===== src/rtl/cpu_cycle_sequencer.sv =====
// Multi-cycle CPU control FSM: FETCH -> GETREGS -> EXEC -> [MEM] -> WB, plus HALTED.
// Define INTERRUPT_EN to add the int_req/int_ack handshake and the INT state after WB.
module cpu_cycle_sequencer #(
    parameter logic [3:0] OP_READ  = 4'b1110,
    parameter logic [3:0] OP_WRITE = 4'b1101,
    parameter logic [3:0] OP_HALT  = 4'b1111,
    parameter int         CNT_W    = 32
) (
    input  logic             clk,
    input  logic             reset,
`ifdef INTERRUPT_EN
    input  logic             int_req,
    output logic             int_ack,
`endif
    input  logic [3:0]       instrOP,
    input  logic             bus_done,
    input  logic             stall,
    output logic             fetch,
    output logic             getRegs,
    output logic             bus_req,
    output logic             bus_we,
    output logic             alu_en,
    output logic             reg_we,
    output logic             pc_we,
    output logic             halted,
    output logic [CNT_W-1:0] instr_count
);

    typedef enum logic [2:0] {
        ST_INIT,
        ST_FETCH,
        ST_GETREGS,
        ST_EXEC,
        ST_MEM,
        ST_WB,
        ST_HALTED
`ifdef INTERRUPT_EN
        , ST_INT
`endif
    } state_t;

    state_t           state_q, state_d;
    logic [CNT_W-1:0] count_q, count_d;

    always_comb begin
        state_d = state_q;
        count_d = count_q;
        case (state_q)
            ST_INIT:    state_d = ST_FETCH;
            ST_FETCH:   if (bus_done) state_d = ST_GETREGS;
            ST_GETREGS: state_d = ST_EXEC;
            ST_EXEC: begin
                if (!stall) begin
                    if (instrOP == OP_HALT)
                        state_d = ST_HALTED;
                    else if (instrOP == OP_READ || instrOP == OP_WRITE)
                        state_d = ST_MEM;
                    else
                        state_d = ST_WB;
                end
            end
            ST_MEM:     if (bus_done) state_d = ST_WB;
            ST_WB: begin
                count_d = count_q + CNT_W'(1);
`ifdef INTERRUPT_EN
                state_d = int_req ? ST_INT : ST_FETCH;
`else
                state_d = ST_FETCH;
`endif
            end
            ST_HALTED:  state_d = ST_HALTED;
`ifdef INTERRUPT_EN
            ST_INT:     state_d = ST_FETCH;
`endif
            default:    state_d = ST_INIT;
        endcase
    end

    always_ff @(posedge clk or posedge reset) begin
        if (reset) begin
            state_q <= ST_INIT;
            count_q <= '0;
        end else begin
            state_q <= state_d;
            // Written only on change so the count holds between retirements.
            if (state_q == ST_WB) count_q <= count_d;
        end
    end

    // Outputs decode the registered state, so reset clears them in the same timestep.
    assign fetch       = (state_q == ST_FETCH);
    assign getRegs     = (state_q == ST_GETREGS);
    assign bus_req     = (state_q == ST_FETCH) || (state_q == ST_MEM);
    assign bus_we      = (state_q == ST_MEM) && (instrOP == OP_WRITE);
    assign alu_en      = (state_q == ST_EXEC);
    assign reg_we      = (state_q == ST_WB) && (instrOP != OP_WRITE);
    assign pc_we       = (state_q == ST_WB);
    assign halted      = (state_q == ST_HALTED);
    assign instr_count = count_q;
`ifdef INTERRUPT_EN
    assign int_ack     = (state_q == ST_INT);
`endif

endmodule


===== config.mk =====
export PLATFORM = asap7
export DESIGN_NAME = cpu_cycle_sequencer
export DESIGN_NICKNAME = d
export VERILOG_FILES = /design/src/rtl/cpu_cycle_sequencer.sv
export SDC_FILE = /design/constraint.sdc
export NUM_CORES = 1
export LEC_CHECK = 0
export ABC_AREA = 1
export BUFFER_PORTS_ARGS = -buffer_cell BUFx2_ASAP7_75t_R
export CORE_MARGIN = 3
export CORE_UTILIZATION = 40
export CORNER = WC
export CTS_BUF_LIST = BUFx8_ASAP7_75t_R
export DETAILED_ROUTE_END_ITERATION = 8
export PLACE_DENSITY = 0.6
export SYNTH_ARGS = -nofsm -noshare
export SYNTH_HDL_FRONTEND = slang
export SYNTH_SLANG_ARGS = --single-unit
export TNS_END_PERCENT = 1

===== constraint.sdc =====
# times in ps, capacitances in fF
create_clock -name clk -period 505 [get_ports clk]
set_input_delay 101 -clock clk [delete_from_list [all_inputs] [get_ports clk]]
set_output_delay 101 -clock clk [all_outputs]
set_load 10 [all_outputs]

==> results of run 1 <==
cells in the final DEF, fill, tap and decap left out:
cell type | netlist | layout
NOR2x1_ASAP7_75t_R | 63 | 63
BUFx2_ASAP7_75t_R | 0 | 51
INVx1_ASAP7_75t_R | 49 | 47
NAND2x1_ASAP7_75t_R | 35 | 35
DFFASRHQNx1_ASAP7_75t_R | 35 | 35
TIEHIx1_ASAP7_75t_R | 1 | 35
XOR2x2_ASAP7_75t_R | 21 | 21
INVx2_ASAP7_75t_R | 4 | 9
AND3x1_ASAP7_75t_R | 9 | 9
NOR2x2_ASAP7_75t_R | 7 | 7
AOI21x1_ASAP7_75t_R | 7 | 7
NAND3x1_ASAP7_75t_R | 7 | 7
NAND2x2_ASAP7_75t_R | 5 | 5
AO21x1_ASAP7_75t_R | 5 | 5
OAI21x1_ASAP7_75t_R | 5 | 5
BUFx8_ASAP7_75t_R | 0 | 5
AND2x2_ASAP7_75t_R | 4 | 4
NOR3x1_ASAP7_75t_R | 4 | 4
NAND3x2_ASAP7_75t_R | 3 | 3
OA21x2_ASAP7_75t_R | 2 | 2
AOI22x1_ASAP7_75t_R | 2 | 2
INVx3_ASAP7_75t_R | 1 | 1
INVx8_ASAP7_75t_R | 1 | 1
XOR2x1_ASAP7_75t_R | 1 | 1
NOR3x2_ASAP7_75t_R | 1 | 1
OR2x2_ASAP7_75t_R | 1 | 1
AO21x2_ASAP7_75t_R | 1 | 1
AND2x4_ASAP7_75t_R | 1 | 1
AND4x1_ASAP7_75t_R | 1 | 1
per-layer routing:
layer	wire length [µm]	vias up	part of all wire, %	global-route usage (%)
M3	347	87	46	7.44
M4	108	28	14	3.02
M5	18	0	2.4	0.778
M1	-	965	-	-
M2	277	1263	37	7.39
M6	0	0	0	0
M7	0	-	0	0
critical path, delay by kind of cell, from the launching register on:
kind                   cells  cell delay, ps
flip-flops                 1             110
buffers and inverters      3             146
AND/OR/NAND/NOR            1              43
what timing repair did:
item,in CTS,in global routing
setup buffers,0,0
endpoints found under the setup margin,0,1
gates resized for setup,0,1
area by class of cell:
class / count / area [µm²]
multi-input combinational: 185 / 20.7
sequential: 35 / 13.3
clock buffer: 5 / 0.875
inverter: 55 / 2.62
timing repair buffer: 51 / 3.72
tie: 35 / 1.53
tap: 68 / 1.98
clock inverter: 3 / 0.175
fill: 513 / 42.9
state kept, by name, summed over array words and instances, names as in the netlist:
name,cells
instr_count,32
state_q,3
kinds of logic after synthesis:
group,Yosys count
XOR/XNOR,22
AO/OA/AOI/OAI,22
flip-flops,35
buffers and inverters,58
AND/OR/NAND/NOR,141
other,1
power by group through the flow:
stage               Sequential, mW  Clock, mW  Combinational, mW
global route                0.0607     0.0538              0.123
finish                      0.0601     0.0502              0.117
global placement            0.0610          0              0.118
detailed placement          0.0612          0              0.119
CTS                         0.0603     0.0518              0.119
floorplan                   0.0619          0              0.103
final timing paths:
check,from,endpoint,slack [ps],cells past startpoint
max,state_q[1],alu_en,37,4
min reg2reg,instr_count[9],instr_count[9],102,1
max in group asynchronous,reset,state_q[1],365,2
min in group asynchronous,reset,instr_count[27],96,2
min,stall,state_q[1],85,4
max reg2reg,state_q[1],instr_count[4],81,6
cells in the mapped netlist, types with 2 or more instances:
master | count | area share [%]
AOI22x1_ASAP7_75t_R | 2 | 0.79
NAND3x2_ASAP7_75t_R | 3 | 2.4
INVx1_ASAP7_75t_R | 49 | 5.8
NOR2x2_ASAP7_75t_R | 7 | 2.8
DFFASRHQNx1_ASAP7_75t_R | 35 | 36
XOR2x2_ASAP7_75t_R | 21 | 9.1
OA21x2_ASAP7_75t_R | 2 | 0.55
NAND3x1_ASAP7_75t_R | 7 | 3.0
AND3x1_ASAP7_75t_R | 9 | 2.1
NAND2x1_ASAP7_75t_R | 35 | 8.3
NAND2x2_ASAP7_75t_R | 5 | 2.0
OAI21x1_ASAP7_75t_R | 5 | 1.6
NOR2x1_ASAP7_75t_R | 63 | 15
AND2x2_ASAP7_75t_R | 4 | 0.94
INVx2_ASAP7_75t_R | 4 | 0.63
AO21x1_ASAP7_75t_R | 5 | 1.2
NOR3x1_ASAP7_75t_R | 4 | 1.7
AOI21x1_ASAP7_75t_R | 7 | 2.2
stage by stage:
stage	power, mW	utilization (%)
finish	0.228	51.1
global route	0.238	51.1
CTS	0.231	51.1
detailed placement	0.180	49.9
global placement	0.179	49.9
floorplan	0.165	-
==> flow_metrics.py, run 1 <==
metrics = {
    "setup_path": {
        "critPathMaxStageDelay_ps": 110,
        "critPathMaxFanout": 7,
        "timing.critical_path.required_ps": 404,
        "most_common_cell_on_crit_path": "BUFx2_ASAP7_75t_R",
        "criticalPathCategory": "reg2out",
        "series_of_cell_instances_along_the_critical_path": "BUFx2 > INVx2 > AND3x1 > BUFx2",
        "critical_path.endpoint_type": "output pin",
        "timing.critical_path.arrival_ps": 367,
        "sort_of_element_at_the_start_of_the_critical_path": "flip-flop",
        "cpMaxStageDelayCell": "DFFASRHQNx1_ASAP7_75t_R",
    },
    "cts": {
        "htreeDepth": 2,
        "worst_setup_hold_path_clk_slew_ps": 21,
        "cts_buffers": 5,
        "tritoncts_num_sinks": 35,
        "root_buffer_selected_by_cts": "BUFx8_ASAP7_75t_R",
        "tritoncts_clock_tree": "built",
        "cts-root-to-sink-buffers": 2,
        "cts.hold.buffers_added": 0,
        "worstSkewPairLatency_ps": 68,
    },
    "sta": {
        "max_clock_freq_mhz": 2140,
        "post-route-min-period_ps": 468,
        "tns_ps": 0,
        "max_slew.worst_pin.slew_ps": 234,
        "grt_setup_unrepaired": "no",
        "timing_max_transition_violations_final": 0,
        "setup_violations": 0,
        "timing.clock.skew_ps": 3.58,
        "hold_slack_ps": 85.1,
        "timing.final.crit_share_pct": 92.7,
        "hold_viol": 0,
        "relSlewSlack_pct": 26.8,
        "finalWorstSetupSlack_ps": 36.7,
    },
    "global_route": {
        "grt_pass1_vias": 2297,
        "maximum_number_of_pins_on_one_net_before_global_route_repair": 36,
        "grt_overflow_total": 0,
        "grt_pass1_wl_mm": 1.19,
        "grtUsageTotal_pct": 3.81,
    },
    "drt": {
        "detailedRoute.firstPassIterationCount": 2,
        "avgViaCountPerCell": 5.36,
        "totalWireLength_um": 750,
        "drc_errors": 0,
        "vias": 2343,
        "wl_per_cell_um": 1.72,
        "first_iter_violations": 36,
        "count_of_antenna_violating_nets_left_after_detailed_routing": 0,
    },
    "die": {
        "rows": 34,
        "die-area_um2": 244,
        "boundaryPins": 48,
        "die_width_um": 15.6,
        "effective_utilization_at_floorplan_pct": 42.3,
        "core-area_um2": 87.7,
        "die_height_um": 15.6,
    },
    "yosys": {
        "largest_family_of_logic_cells_by_synthesized_area": "simple AND/OR/NAND/NOR gates",
        "yosys.area_share.adder_pct": 0,
        "yosys.cell_types.count": 30,
        "syn_inst": 279,
        "post_synth_top_flop": "DFFASRHQNx1_ASAP7_75t_R",
        "syn-mean-instance-area_um2": 0.133,
        "synth_compound_area_share_pct": 6.56,
        "synth-simple-area-share_pct": 39.7,
        "syn_area_um2": 37.1,
        "ys_seq_area_share_pct": 35.8,
        "synth.ff_latch_count": 35,
        "post_synth_arst_share_pct": 100,
        "synthesis_warning_total": 1,
        "fraction_of_synthesized_cell_area_in_xor_and_xnor_cells_pct": 9.55,
    },
    "power": {
        "leakage_power_nw": 448,
        "clk_network_pwr_share_pct": 22.1,
        "combinationalPowerShare_pct": 51.5,
        "power_density_mw_per_mm2": 5070,
        "power.ir.vdd_worst_mv": 1.52,
        "power.share.switching_pct": 49.5,
        "total_internal_power_mw": 0.114,
        "p_switching_mw": 0.113,
        "power.share.sequential_pct": 26.4,
    },
    "job": {
        "max_cap_violations": 0,
    },
    "layout": {
        "drive_above_1_share_pct": 30.6,
        "diodes": 0,
        "nets": 376,
        "final_cells": 437,
        "final_area_um2": 44.9,
        "area_growth_syn_to_layout_pct": 20.9,
    },
    "placed_design": {
        "post_dp_hpwl_um": 631,
        "place.port_buffers": 47,
        "place.gp.congestion": 0.546,
        "worst_setup_timing_slack_at_the_placement_stage_ps": 76.6,
        "dpl.cell_count": 429,
        "post_dp_cell_area_um2": 43.8,
    },
    "min_path": {
        "holdCritPathClass": "in2reg",
    },
    "status": {
        "outcome": "completed",
    },
}
(Power assumes the default switching activity.)
==> run 2: changes to the inputs <==
--- a/config.mk
+++ b/config.mk
@@ -7,12 +7,13 @@
 export LEC_CHECK = 0
 export ABC_AREA = 1
 export BUFFER_PORTS_ARGS = -buffer_cell BUFx2_ASAP7_75t_R
+export CORE_ASPECT_RATIO = 0.8
 export CORE_MARGIN = 3
 export CORE_UTILIZATION = 40
 export CORNER = WC
 export CTS_BUF_LIST = BUFx8_ASAP7_75t_R
 export DETAILED_ROUTE_END_ITERATION = 8
-export PLACE_DENSITY = 0.6
+export PLACE_DENSITY = 0.59
 export SYNTH_ARGS = -nofsm -noshare
 export SYNTH_HDL_FRONTEND = slang
 export SYNTH_SLANG_ARGS = --single-unit
==> flow_metrics.py, run 2 (synthesis gave the netlist of run 1 again) <==
metrics = {
    "status": {
        "outcome": "completed",
    },
    "cts": {
        "tritoncts_clock_tree": "built",
        "cts_buffers": 5,
        "worstSkewPairLatency_ps": 67,
        "worst_setup_hold_path_clk_slew_ps": 21,
        "root_buffer_selected_by_cts": "BUFx8_ASAP7_75t_R",
        "cts.hold.buffers_added": 0,
        "tritoncts_num_sinks": 35,
        "cts_setup_buffers": 0,
        "cts-root-to-sink-buffers": 2,
        "htreeDepth": 2,
    },
    "sta": {
        "relSlewSlack_pct": 26.0,
        "grt_setup_unrepaired": "no",
        "setup_violations": 0,
        "post-route-min-period_ps": 471,
        "timing.final.crit_share_pct": 93.3,
        "max_slew.worst_pin.slew_ps": 237,
        "finalWorstSetupSlack_ps": 33.9,
        "timing_max_transition_violations_final": 0,
        "timing.clock.skew_ps": 3.47,
        "tns_ps": 0,
        "hold_viol": 0,
        "max_clock_freq_mhz": 2120,
    },
    "setup_path": {
        "critPathMaxFanout": 7,
        "critPathTopFamily": "buffers and inverters",
        "timing.critical_path.required_ps": 404,
        "timing.critical_path.arrival_ps": 370,
        "cp.buffers_inverters": 3,
        "most_common_cell_on_crit_path": "BUFx2_ASAP7_75t_R",
        "series_of_cell_instances_along_the_critical_path": "BUFx2 > INVx2 > AND3x1 > BUFx2",
        "timing.critical_path.from": "state_q[1]",
        "sort_of_element_at_the_start_of_the_critical_path": "flip-flop",
        "rr_worst_depth": 6,
        "critical_path.endpoint_type": "output pin",
        "critical_path_cell_count": 4,
        "criticalPathCategory": "reg2out",
        "cpMaxStageDelayCell": "DFFASRHQNx1_ASAP7_75t_R",
        "critPathMaxStageDelay_ps": 110,
        "crit-reg2reg-launch": "instr_count[4]",
    },
    "power": {
        "power.ir.vdd_worst_mv": 1.50,
        "leakage_power_nw": 448,
        "power_density_mw_per_mm2": 5100,
    },
    "die": {
        "effective_utilization_at_floorplan_pct": 41.5,
        "die_width_um": 16.8,
        "die-area_um2": 245,
        "boundaryPins": 48,
        "die_height_um": 14.6,
        "rows": 31,
        "core-area_um2": 89.5,
    },
    "min_path": {
        "min_path_cells": 4,
        "hold_start": "stall",
        "holdCritPathClass": "in2reg",
    },
    "drt": {
        "vias": 2358,
        "avgViaCountPerCell": 5.47,
        "wl_m4_um": 89,
        "first_iter_violations": 8,
        "route.layer.m2.wl_um": 290,
        "drc_errors": 0,
        "m3RoutedLength_um": 340,
        "wl_per_cell_um": 1.73,
        "count_of_antenna_violating_nets_left_after_detailed_routing": 0,
        "totalWireLength_um": 744,
        "detailedRoute.firstPassIterationCount": 2,
    },
    "job": {
        "max_cap_violations": 0,
    },
    "layout": {
        "layout.cells.most_common": "NOR2x1_ASAP7_75t_R",
        "nets": 376,
        "layout.filler_cells": 511,
        "top_library_cells_by_usage_in_the_layout_fill_and_taps_aside": "NOR2x1_ASAP7_75t_R (63), BUFx2_ASAP7_75t_R (51), INVx1_ASAP7_75t_R (47)",
        "drive_above_1_share_pct": 30.6,
        "fin_util_pct": 50.0,
        "register_area_um2": 13.3,
        "largest_register_ff_count": 32,
        "area_growth_syn_to_layout_pct": 20.5,
        "final_cells": 431,
        "diodes": 0,
        "multiInputGateArea_um2": 20.7,
    },
    "placed_design": {
        "worst_setup_timing_slack_at_the_placement_stage_ps": 86.0,
        "place.port_buffers": 47,
        "post_dp_hpwl_um": 626,
        "dpl.cell_count": 423,
        "place.gp.congestion": 0.527,
    },
    "global_route": {
        "gr-max-usage-layer": "M2",
        "grt_pass1_wl_mm": 1.17,
        "grt_use_m2_pct": 7.67,
        "groute.layer.m4.usage_pct": 2.63,
        "global_route.usage.m3_pct": 7.16,
        "maximum_number_of_pins_on_one_net_before_global_route_repair": 36,
        "grt_pass1_vias": 2338,
        "grtUsageTotal_pct": 3.76,
        "grt_overflow_total": 0,
    },
}
-- run 2: cell counts in the layout (fill, tap and decap cells not counted) --
No cell type changed its count.
-- run 2: final cells by class --
cell class / instances / area share [%]
Multi-Input combinational cell: 185 / 46.3
Sequential cell: 35 / 29.7
Timing Repair Buffer: 51 / 8.32
Inverter: 55 / 5.87
Tap cell: 62 / 4.04
Tie cell: 35 / 3.42
Clock buffer: 5 / 1.96
Clock inverter: 3 / 0.391
-- run 2: path summary, 6_finish.rpt --
| kind | endpoint | slack (ps) |
|---|---|---|
| max in group asynchronous | instr_count[12] | 362 |
| hold reg to reg | instr_count[9] | 102 |
| min in group asynchronous | instr_count[1] | 95 |
| hold / removal | state_q[1] | 85 |
| setup / recovery | halted | 34 |
| setup reg to reg | instr_count[14] | 91 |
-- run 2: power breakdown --
part	switching, mW	internal (mW)	leakage, nW	total (mW)
clock network	0.0232	0.0275	18.6	0.0507
logic	0.0811	0.0358	362	0.117
registers	0.00868	0.0512	66.6	0.0599
total	0.113	0.114	448	0.228
-- run 2: metal layers --
metal	vias to the layer above	part of all wire (%)
M2	1280	39
M1	965	-
M7	-	0
M3	84	46
M4	29	12
M5	0	3.1
M6	0	0
-- run 2: repair_timing --
item                                    in CTS  in global routing
endpoints found under the setup margin       0                  3
resized for setup                            0                  1
hold endpoints to repair                     0                  0
-- run 2: per-stage QoR --
stage,power (mW),instance area [µm²],hold slack (ps)
3_3_place_gp,0.179,43.6,101
3_5_place_dp,0.179,43.6,102
2_1_floorplan,0.165,38.6,96.0
6_report,0.228,44.7,85.4
4_1_cts,0.230,44.7,84.6
5_1_grt,0.238,44.7,85.5
-- run 2: worst reg2reg max path: stages (launching register included) --
cell and delay (ps):
DFFASRHQNx1_ASAP7_75t_R 119, NOR2x1_ASAP7_75t_R 52, NAND2x2_ASAP7_75t_R 42, NOR2x2_ASAP7_75t_R 46
NAND2x2_ASAP7_75t_R 42, NOR2x1_ASAP7_75t_R 31, XOR2x2_ASAP7_75t_R 57
